[config.mk]
export PLATFORM = ihp-sg13g2
export DESIGN_NAME = mux_resp_fifo
export DESIGN_NICKNAME = d
export VERILOG_FILES = /design/src/rtl/mux_resp_fifo.sv
export SDC_FILE = /design/constraint.sdc
export NUM_CORES = 1
export LEC_CHECK = 0
export ABC_AREA = 0
export BUFFER_PORTS_ARGS = -buffer_cell sg13g2_buf_2
export CORE_UTILIZATION = 58
export DETAILED_ROUTE_END_ITERATION = 16
export PLACE_DENSITY_LB_ADDON = 0.2
export SLEW_MARGIN = 20
export SYNTH_ARGS = -nofsm -noshare
export SYNTH_HDL_FRONTEND = slang
export SYNTH_SLANG_ARGS = --single-unit
[constraint.sdc]
create_clock -name clk -period 1.63 [get_ports clk]
set_input_delay 0.326 -clock clk [delete_from_list [all_inputs] [get_ports clk]]
set_output_delay 0.326 -clock clk [all_outputs]
set_load 0.03 [all_outputs]
[src/rtl/mux_resp_fifo.sv]
// Capture FIFO behind the two-input priority data mux.
// Buffers mux responses and replays them over valid/ready.
module mux_resp_fifo #(
  parameter int DEPTH = 4,
  parameter int WIDTH = 32
) (
  input  logic                     clk,
  input  logic                     rst_n,
  input  logic [WIDTH-1:0]         in_data,
  input  logic                     in_resp,
  output logic [WIDTH-1:0]         out_data,
  output logic                     out_valid,
  input  logic                     out_ready,
  output logic [$clog2(DEPTH):0]   count,
  output logic                     full,
  output logic                     empty,
  output logic                     overflow,
  input  logic                     clr_ovf
);

  localparam int AW = $clog2(DEPTH);
  localparam int CW = AW + 1;

  logic [WIDTH-1:0] mem_q [DEPTH];
  logic [AW-1:0]    wr_ptr_q, wr_ptr_d;
  logic [AW-1:0]    rd_ptr_q, rd_ptr_d;
  logic [CW-1:0]    cnt_q, cnt_d;
  logic             ovf_q, ovf_d;
  logic             push, pop, drop;

  assign empty     = (cnt_q == '0);
  assign full      = (cnt_q == CW'(DEPTH));
  assign out_valid = !empty;
  assign count     = cnt_q;
  assign overflow  = ovf_q;
  assign out_data  = empty ? '0 : mem_q[rd_ptr_q];

  assign pop  = out_valid && out_ready;
  assign push = in_resp && (!full || pop);
  assign drop = in_resp && full && !pop;

  always_comb begin
    wr_ptr_d = wr_ptr_q;
    rd_ptr_d = rd_ptr_q;
    cnt_d    = cnt_q;
    ovf_d    = ovf_q;
    if (push) wr_ptr_d = wr_ptr_q + AW'(1);
    if (pop)  rd_ptr_d = rd_ptr_q + AW'(1);
    unique case ({push, pop})
      2'b10:   cnt_d = cnt_q + CW'(1);
      2'b01:   cnt_d = cnt_q - CW'(1);
      default: cnt_d = cnt_q;
    endcase
    // a drop in the same cycle outranks the clear
    if (drop)         ovf_d = 1'b1;
    else if (clr_ovf) ovf_d = 1'b0;
  end

  always_ff @(posedge clk) begin
    if (!rst_n) begin
      wr_ptr_q <= '0;
      rd_ptr_q <= '0;
      cnt_q    <= '0;
      ovf_q    <= 1'b0;
    end else begin
      wr_ptr_q <= wr_ptr_d;
      rd_ptr_q <= rd_ptr_d;
      cnt_q    <= cnt_d;
      ovf_q    <= ovf_d;
    end
  end

  always_ff @(posedge clk) begin
    if (rst_n && push) mem_q[wr_ptr_q] <= in_data;
  end

endmodule

* Word-level counts from Yosys, hierarchy flattened
Memories as Yosys holds them, arrays and structs flattened. A register that Yosys moved wholly into a read port is not among the register bits. Index checks and enable logic that the tools add are counted.
Word-level totals: flip-flop bits (word level) 8, RAM bits 128, input port bits 37, output and inout bits 39, memories kept 1
Cells by class: $add $sub $neg 4, equal/unequal tests 3, multiplexer cells 8, reductions and logical operators 12
Memory list:
- mem_q | words 4, width 32, rd ports 1, clocked after memory_dff 1, wr ports 1, line 24 | logic [WIDTH-1:0] mem_q [DEPTH];
Operator list (count):
- 32-bit 2-to-1 mux | 1
- 3-bit case mux with 2 select lines | 1
- 1-bit logical AND | 5
- 2-bit by 1-bit adder with 2-bit output, second input constant | 2
- 1-bit 2-to-1 mux | 4
- 2-bit 2-to-1 mux | 2
- 2-bit nonzero test | 2
- 3-bit by 1-bit adder with 3-bit output, second input constant | 1
- 3-bit == test, second input constant | 1
- 1-bit logical NOT | 3
- 3-bit logical NOT | 1
- 3-bit by 1-bit subtractor with 3-bit output, second input constant | 1
- 2-bit by 1-bit == test with 1-bit output, second input constant | 1
- 2-bit == test, second input constant | 1
- 1-bit logical OR | 1

* Depth between registers and ports, before layout
Gate-level depths: netlist of run 1.
depth after elaboration 8, gate-level depth with buffers 7, gate-level depth less buffers 6

* Worst setup path before layout of run 1
No wires, ideal clock.
path kind register to output, start register cnt_q[1] (netlist: count[1]), end output out_data[22], arrival 1.294 ns, slack 0.010 ns, stages on the path, launching flop included 7, path buffers 2, cell sequence dfrbpq_1 > buf_8 > or2_2 > nor2_1 > inv_1 > buf_1 > and2_1
Between the ends: longest elaborated chain between the ends 2
RTL lines:
- start, declared | line 27 | logic [CW-1:0] cnt_q, cnt_d;
- start signal, assigned | line 68 | cnt_q <= cnt_d;
- 3-bit logical NOT | line 31 | assign empty = (cnt_q == '0);
- via empty | line 16 | output logic empty,
- 32-bit 2-to-1 mux | line 36 | assign out_data = empty ? '0 : mem_q[rd_ptr_q];
- end, declared | line 11 | output logic [WIDTH-1:0] out_data,
The timed path passes the listed nets, and every way through them passes these cells.

==> impl_metrics.csv, run 1 <==
group,metric,value,unit
sta,whs,0.154,ns
run_status,outcome,"complete, but fails checks",
sta,min_period,1.56,ns
floorplanning,core,19100,µm²
route,antenna_left,0,
placed_design,placed_area,13100,µm²
yosys,yosys.area.top_type,"dfrbpq_1",
sta,finalHoldViolCount,0,
final_layout,fin_nets,723,
route,via_count,3812,
final_layout,n_antenna_cell,0,
power,power.share.clock,36.2,%
route,wl,19300,µm
route,drc,0,
sta,drv_fanout,1,
cts,cts_made_buffers,49,
yosys,yosysSeqAreaShare,58.6,%
final_layout,area_growth_syn_to_layout,28.6,%
sta,setup_viol,0,
floorplanning,fp.dieArea,31000,µm²
floorplanning,rows,36,
sta,rsz0062_at_grt,"true",
sta,max_freq,641,MHz
critical_path,startpoint_type,"register",
placed_design,place_hpwl,14000,µm
global_route,grt_pass1_wl,30600,µm
sta,worst_pin_slew,0.280,ns
route,first_iter_violations,171,
global_route,grt_use_total,8.69,%
power,combPwrFrac,10.8,%
floorplanning,die_h,176,µm
final_layout,finalInstanceArea,14800,µm²
sta,drv_slew,0,
sta,slew_headroom,88.9,%
power,intPower,0.00946,W
cts,clk_path_buf_depth,3,
global_route,grt_max_degree,17,
flow_run,max_cap_violations,0,
cts,clockRootBuffer,"buf_8",
yosys,yosys.area.top_type_share,58.6,%
power,max-vdd-ir-drop,9360,µV
sta,fin_skew,0.00628,ns
floorplanning,start_util,60.2,%
cts,cts_tree,"done",
power,power_switching,0.00198,W
run_status,violations,"max-fanout violations",
critical_path,crit_path_end_kind,"output pin",
yosys,netlist_instances,412,
yosys,syn_area,11500,µm²
route,vias_per_cell,5.49,
yosys,syn_avg_cell_area,28.0,µm²
yosys,synth_area_leaders,"dfrbpq_1 59%, mux2_1 20%, mux4_1 11%",
final_layout,drive_above_1_share,22.9,%
global_route,antenna_found_initial,0,
critical_path,crit_arrival,1.24,ns
placed_design,place_congestion,0.501,
power,p_leak,404,nW
placed_design,placed_cells,633,
route,wire_per_inst,27.8,µm
cts,hold_buffers,0,
power,switching_share,17.3,%
yosys,yosysWarnings,1,
critical_path,critPathKind,"register to output pin",
cts,htreeDepth,5,
power,power.share.sequential,53.0,%
cts,clk_pin_slew_worst_paths,0.02,ns
critical_path,worstPathMaxFanout,7,
floorplanning,die_x,176,µm
route,drtPass1Iterations,5,
global_route,overflow,0,
yosys,ys_seq_elements,138,
placed_design,portBuffers,75,
cts,clock_latency,0.36,ns
floorplanning,taps,0,
floorplanning,pin_count,76,
yosys,yosysUniqueCellTypes,29,
power,power.density,772,nW/µm²
hold_path,hold_class,"input port to register",
sta,min_period_over_period,95.8,%
critical_path,worstPathRequired,1.30,ns
final_layout,fin_cells,694,
global_route,grt_pass1_vias,4380,
cts,clock_sinks,138,
[per-stage QoR]
step	util, %	TNS, ns	setup WS (ns)	power, W
6_report	77.5	0	0.0689	0.0114
4_1_cts	77.2	0	0.0140	0.0115
2_1_floorplan	-	0	0.0105	0.00693
5_1_grt	77.5	-0.0345	-0.0125	0.0118
3_5_place_dp	68.6	0	0.0753	0.00730
3_3_place_gp	68.6	0	0.0991	0.00724
[synth_stat cells, drive strengths merged]
| library cell | number |
|---|---|
| dfrbpq | 138 |
| mux2 | 128 |
| and2 | 34 |
| mux4 | 32 |
| buf | 30 |
| nor2 | 10 |
| inv | 6 |
| nand2 | 4 |
| o21ai | 4 |
| a21oi | 3 |
| nand2b | 2 |
| nand3 | 2 |
| nand4 | 2 |
| nor2b | 2 |
| nor3 | 2 |
| or2 | 2 |
| or3 | 2 |
| xnor2 | 2 |
| xor2 | 2 |
| a21o | 1 |
| a22oi | 1 |
| and4 | 1 |
| nor4 | 1 |
| tiehi | 1 |
[registers in the layout, indices dropped and copies added (netlist names), named ones only]
signal    cells
mem_q       128
count         3
rd_ptr_q      2
wr_ptr_q      2
overflow      1
[worst max-delay path: stages (launching register included)]
cell,delay (ns)
dfrbpq_1,0.28
buf_2,0.22
mux4_1,0.17
and2_1,0.09
buf_2,0.11
[cell families after synthesis]
kind of cell,Yosys count,share of synthesized area (%)
other,1,0.0630
and+or+nand+nor,64,5.07
xor gates and xnor gates,4,0.504
muxes,160,30.8
AOI/OAI and AO/OA,9,0.755
buffers and inverters,36,4.22
DFF,138,58.6
[power groups by stage]
stage	clock network [W]	registers (W)	logic, W
final	0.00414	0.00607	0.00123
after global routing	0.00435	0.00614	0.00134
after CTS	0.00417	0.00607	0.00123
after detailed placement	0	0.00610	0.00120
after global placement	0	0.00606	0.00117
after floorplan	0	0.00597	0.000965
[what timing repair did]
item,CTS,global route
hold endpoints to repair,0,0
gates cloned,0,0
resized for setup,18,8
pin swaps,0,0
setup buffers,0,2
setup endpoints to repair,33,28
[routing by layer]
metal   track usage [%]  vias to the layer above  wire (µm)
Metal5                0                        -          3
Metal4                0                        2        127
Metal3             13.7                       29       8440
Metal2             21.9                     1722      10700
Metal1                -                     2059          -
[area by class of cell]
class / instances / area [µm²]
fillers: 695 / 4310
flip-flops and latches: 138 / 6770
multi-input cells: 237 / 4280
clock buffers: 49 / 1500
inverters: 6 / 38.1
clock inverters: 10 / 54.4
tie cells: 138 / 1000
repair buffers: 116 / 1180
[placed cells by master, fill, tap and decap left out, types with 2 or more instances in the layout]
cell type and n:
xor2_1 2, dfrbpq_1 135, nand3_1 2, inv_1 15, tiehi 138, buf_16 16, buf_8 41, buf_4 8
xnor2_1 2, mux2_2 2, mux4_1 32, or2_2 2, nand4_1 2, o21ai_1 4, or3_1 2, nor2_1 9
nor2b_1 2, and2_1 34, a21oi_1 3, buf_1 16, nand2b_1 2, buf_2 84, mux2_1 126, dfrbpq_2 3
nand2_1 4
[worst paths after layout]
check / startpoint / to / slack [ns] / cells after the start
worst max-delay path: register / out_data[1] / 0.07 / 4
worst min-delay path: rst_n / register / 0.15 / 2
worst max register to register: count[1] / mem_q[2][0] / 0.22 / 5
worst min register to register: mem_q[3][11] / mem_q[3][11] / 0.31 / 1
(Power assumes the default switching activity.)
==> run 2, diff against run 1 <==
--- a/config.mk
+++ b/config.mk
@@ -7,9 +7,12 @@
 export LEC_CHECK = 0
 export ABC_AREA = 0
 export BUFFER_PORTS_ARGS = -buffer_cell sg13g2_buf_2
-export CORE_UTILIZATION = 58
+export CAP_MARGIN = 5
+export CELL_PAD_IN_SITES_DETAIL_PLACEMENT = 1
+export CELL_PAD_IN_SITES_GLOBAL_PLACEMENT = 2
+export CORE_UTILIZATION = 44
 export DETAILED_ROUTE_END_ITERATION = 16
-export PLACE_DENSITY_LB_ADDON = 0.2
+export PLACE_DENSITY_LB_ADDON = 0.1
 export SLEW_MARGIN = 20
 export SYNTH_ARGS = -nofsm -noshare
 export SYNTH_HDL_FRONTEND = slang
==> run 2 against run 1 <==
Compared with the run above:
- the flow still finishes with violations (max-fanout violations)
- worst hold slack lost 0.0074 ns
- setup slack gained 0.028 ns
- final cell count grew 1.6%
- critical path depth grew 1
- die area grew 25%
- power grew 0.63%
- non-clock buffer count grew 11
- clock skew shrank 0.0017 ns
- via count grew 1.1%
- cell area grew 1.2%
- routed wire length grew 8.6%
- combinational power grew 4%
- critical path type unchanged
- highest routed layer is now Metal4
==> impl_metrics.csv, run 2 (same netlist as run 1, synthesis figures left out) <==
group,metric,value,unit
run_status,outcome,"complete, but fails checks",
run_status,violations,"max-fanout violations",
hold_path,hold_depth,2,
power,p_leak,726,nW
final_layout,mostFrequentLayoutCells,"138 x tiehi, 134 x dfrbpq_1, 126 x mux2_1, 66 x buf_2, 42 x buf_8",
flow_run,max_cap_violations,0,
route,vias_per_cell,5.47,
global_route,antenna_found_initial,0,
floorplanning,core,25600,µm²
sta,setup_viol,0,
critical_path,crit_arrival,1.21,ns
final_layout,top_register,"mem_q",
floorplanning,die_x,197,µm
global_route,overflow,0,
sta,drv_fanout,1,
route,drtPass1Iterations,4,
final_layout,nFillCells,1461,
critical_path,worstPathRequired,1.30,ns
critical_path,rr_startpoint,"count[0]",
final_layout,n_antenna_cell,0,
cts,clockRootBuffer,"buf_8",
final_layout,layout_commonest_cell,"tiehi",
sta,fin_skew,0.00454,ns
route,first_iter_violations,120,
floorplanning,die_h,197,µm
sta,finalHoldViolCount,0,
global_route,grt_pass1_wl,32700,µm
sta,rsz0062_at_grt,"true",
cts,clk_path_buf_depth,3,
placed_design,place_hpwl,15200,µm
sta,slew_headroom,87.8,%
sta,worst_pin_slew,0.306,ns
placed_design,placed_area,13200,µm²
final_layout,ff_latch_area,6770,µm²
sta,min_period,1.53,ns
floorplanning,pin_count,76,
floorplanning,fp.dieArea,38800,µm²
placed_design,portBuffers,75,
cts,clock_latency,0.37,ns
floorplanning,rows,42,
sta,max_freq,652,MHz
sta,drv_slew,0,
final_layout,fin_cells,705,
hold_path,hold_class,"input port to register",
floorplanning,taps,0,
cts,cts_tree,"done",
final_layout,largest_reg_flops,128,
critical_path,r2r_slack,0.13,ns
critical_path,worstPathMaxFanout,5,
route,wire_per_inst,29.7,µm
global_route,grt_use_total,7.52,%
final_layout,finalInstanceArea,15000,µm²
placed_design,place_congestion,0.495,
cts,clk_pin_slew_worst_paths,0.02,ns
critical_path,r2r_cells,6,
critical_path,critPathKind,"register to output pin",
final_layout,multi_input_area,4280,µm²
route,wl,21000,µm
critical_path,crit_path_end_kind,"output pin",
final_layout,fin_nets,734,
cts,clock_sinks,138,
final_layout,post-route-util,58.6,%
final_layout,area_growth_syn_to_layout,30.2,%
floorplanning,start_util,45.0,%
sta,min_period_over_period,94.0,%
final_layout,drive_above_1_share,22.8,%
global_route,grt_pass1_vias,4510,
cts,cts_made_buffers,49,
power,max-vdd-ir-drop,5550,µV
route,antenna_left,0,
hold_path,hp-start,"rst_n",
power,power.density,767,nW/µm²
route,via_count,3853,
cts,htreeDepth,5,
placed_design,placed_cells,640,
route,drc,0,
critical_path,startpoint_type,"register",
critical_path,worst_r2r_endpoint,"mem_q[2][19]",
global_route,grt_max_degree,17,
[run 2: cell types whose count changed in the layout (fill, tap and decap cells not counted), sizes merged]
cell  delta
buf     +11
[run 2: what timing repair did]
item | CTS | global route
gates resized for setup | 13 | 26
setup endpoints to repair | 33 | 30
setup buffers | 3 | 4
hold buffers | 0 | 0
pin swaps | 0 | 1
[run 2: metrics by stage]
step	TNS, ns	hold slack [ns]	total power (W)	setup WS [ns]
final	0	0.147	0.0115	0.0971
after global routing	-0.0784	0.126	0.0119	-0.0173
after CTS	0	0.131	0.0116	0.00769
after detailed placement	0	0.311	0.00733	0.0451
after global placement	0	0.308	0.00728	0.0923
after floorplan	0	0.299	0.00693	0.0105
[run 2: worst max path at each step]
stage	start	end	slack, ns	cells past startpoint
4_1_cts	count[0]	out_data[14]	0.008	7
3_3_place_gp	rst_n	mem_q[0][19]	0.09	7
6_report	register	out_data[26]	0.1	5
3_5_place_dp	out_ready	mem_q[2][14]	0.05	6
5_1_grt	count[0]	out_data[14]	-0.02	7
2_1_floorplan	count[1]	out_data[22]	0.01	6
[run 2: layout make-up]
class / instances / area share (%)
multi-input cells: 237 / 28.5
clock buffers: 49 / 10.0
tie cells: 138 / 6.67
clock inverters: 10 / 0.363
flip-flops and latches: 138 / 45.1
repair buffers: 127 / 9.08
inverters: 6 / 0.230
[run 2: where the power goes]
part           total (W)  internal, W  switching [W]
clock            0.00417      0.00292        0.00125
combinational    0.00128     0.000816       0.000466
sequential       0.00606      0.00575       0.000305
[run 2: critical path, cell delays in order (launching register included)]
cell and delay, ns:
dfrbpq_2 0.20, buf_8 0.09, buf_2 0.11, mux4_1 0.24
and2_1 0.09, buf_2 0.11
[run 2: metal layers]
metal	wire, µm	track usage (%)	share of wire, %	up-vias
Metal1	-	-	-	2080
Metal2	11500	18.5	55	1767
Metal3	9390	12.2	45	6
Metal4	39	0	0.19	0
Metal5	0	0	0	-
==> run 3, diff against run 2 <==
--- a/config.mk
+++ b/config.mk
@@ -10,6 +10,7 @@
 export CAP_MARGIN = 5
 export CELL_PAD_IN_SITES_DETAIL_PLACEMENT = 1
 export CELL_PAD_IN_SITES_GLOBAL_PLACEMENT = 2
+export CORE_MARGIN = 18
 export CORE_UTILIZATION = 44
 export DETAILED_ROUTE_END_ITERATION = 16
 export PLACE_DENSITY_LB_ADDON = 0.1
==> run 3 against run 2 <==
Compared with the run above:
- the run still ends with max-fanout violations unresolved
- final cell count is 0.71% lower
- clock-buffer cell count stayed put
- utilization is 0.18 points lower
- power is 0.38% lower
- critical endpoint unchanged
- largest cell class unchanged
- highest routed layer unchanged
==> impl_metrics.csv, run 3 (same netlist as run 1, synthesis figures left out) <==
group,metric,value,unit
route,vias_per_cell,5.51,
critical_path,worstPathRequired,1.30,ns
power,switching_share,17.3,%
run_status,outcome,"complete, but fails checks",
critical_path,worstPathMaxFanout,5,
global_route,grt_max_degree,17,
sta,drv_fanout,1,
route,wl_metal2,11400,µm
hold_path,hold_class,"input port to register",
sta,whs,0.147,ns
power,combPwrFrac,11.0,%
route,wire_per_inst,29.2,µm
sta,min_period,1.57,ns
cts,cts_tree,"done",
global_route,grt_pass1_wl,31300,µm
floorplanning,rows,42,
power,power.share.clock,36.2,%
sta,fin_skew,0.00564,ns
critical_path,startpoint_type,"register",
route,first_iter_violations,104,
placed_design,post-place-ws,0.160,ns
route,wl,20400,µm
final_layout,largest_reg_flops,128,
critical_path,critPathKind,"register to output pin",
critical_path,worst_r2r_endpoint,"mem_q[2][0]",
cts,cts_made_buffers,49,
hold_path,hp-start,"rst_n",
sta,worst_pin_slew,0.288,ns
route,via_count,3859,
cts,clockRootBuffer,"buf_8",
final_layout,post-route-util,58.4,%
final_layout,mostFrequentLayoutCells,"138 x tiehi, 135 x dfrbpq_1, 126 x mux2_1, 85 x buf_2, 41 x buf_8",
critical_path,endpoint,"out_data[26]",
flow_run,max_cap_violations,0,
floorplanning,die_h,198,µm
critical_path,r2r_cells,7,
critical_path,rr_startpoint,"count[0]",
sta,drv_slew,0,
power,intPower,0.00948,W
sta,setup_viol,0,
cts,clock_sinks,138,
floorplanning,core,25600,µm²
final_layout,area_growth_syn_to_layout,29.8,%
power,power.share.sequential,52.8,%
final_layout,nFillCells,1489,
final_layout,top_register,"mem_q",
power,power.density,766,nW/µm²
critical_path,crit_path_end_kind,"output pin",
global_route,overflow,0,
final_layout,fin_nets,729,
critical_path,crit_arrival,1.25,ns
global_route,grt_use_total,7.07,%
cts,clock_latency,0.37,ns
global_route,grt.metal3_usage,11.5,%
global_route,antenna_found_initial,0,
global_route,grt_pass1_vias,4359,
placed_design,place_hpwl,14700,µm
floorplanning,pin_count,76,
floorplanning,die_x,198,µm
final_layout,drive_above_1_share,23.4,%
sta,min_period_over_period,96.5,%
power,p_leak,723,nW
floorplanning,start_util,45.0,%
route,drc,0,
critical_path,r2r_slack,0.27,ns
route,drtPass1Iterations,3,
floorplanning,fp.dieArea,39200,µm²
global_route,metal2_usage,17.4,%
sta,max_freq,636,MHz
route,antenna_left,0,
floorplanning,taps,0,
sta,finalHoldViolCount,0,
sta,setup_ws,0.0578,ns
cts,clk_path_buf_depth,3,
final_layout,n_antenna_cell,0,
route,route.metal4.wl,42,µm
cts,clk_pin_slew_worst_paths,0.02,ns
power,max-vdd-ir-drop,7250,µV
power,power_switching,0.00198,W
global_route,use_metal4,0,%
cts,htreeDepth,5,
sta,slew_headroom,88.5,%
global_route,busiest_layer,"Metal2",
run_status,violations,"max-fanout violations",
placed_design,place_congestion,0.471,
placed_design,portBuffers,75,
route,dr_wl_metal3,8960,µm
final_layout,layout_commonest_cell,"tiehi",
run 3: cell count changes in the layout (fill, tap and decap cells not counted), sizes merged:
cell  change
buf       -5
run 3: how the worst min path moves through the flow:
stage / cells after the start / end
floorplan: 1 / mem_q[1][0]
global placement: 1 / mem_q[3][18]
detailed placement: 1 / mem_q[0][31]
CTS: 2 / rd_ptr_q[0]
global route: 2 / rd_ptr_q[0]
finish: 2 / rd_ptr_q[0]
run 3: final cells by class:
cell class,count,area [µm²],share of cell area [%]
clock buffer,49,1500,10.1
clock inverter,10,54.4,0.364
inverter,6,38.1,0.255
multi-input combinational,237,4280,28.6
sequential,138,6770,45.2
tie,138,1000,6.69
timing repair buffer,122,1320,8.82
run 3: power by group through the flow:
stage,logic (W),clock network [W],registers [W]
floorplan,0.000965,0,0.00597
CTS,0.00125,0.00420,0.00607
finish,0.00127,0.00415,0.00605
global placement,0.00119,0,0.00607
global route,0.00137,0.00438,0.00613
detailed placement,0.00121,0,0.00610
run 3: timing repair:
item                                    CTS  global route
cloned                                    0             0
setup buffers                             3             6
pin swaps                                 0             1
endpoints found under the setup margin   33            31
hold endpoints to repair                  0             0
hold buffers                              0             0
gates resized for setup                  18            11
run 3: metal layers:
layer / share of wire, % / vias to the layer above
Metal1: - / 2073
Metal2: 56 / 1771
Metal3: 44 / 15
Metal4: 0.21 / 0
Metal5: 0 / -
run 3: worst max-delay path, stage by stage, from the launching register on:
cell and delay, ns:
dfrbpq_2 0.24, buf_1 0.10, buf_1 0.10, mux4_1 0.24, and2_1 0.11, buf_4 0.10
run 3: per-stage QoR:
step | cell area, µm² | std cells | setup TNS [ns] | power (W)
2_1_floorplan | 12500 | 549 | 0 | 0.00693
3_3_place_gp | 13200 | 632 | 0 | 0.00726
3_5_place_dp | 13200 | 632 | 0 | 0.00732
4_1_cts | 14800 | 694 | 0 | 0.0115
5_1_grt | 15000 | 700 | -0.0285 | 0.0119
6_report | 15000 | 700 | 0 | 0.0115
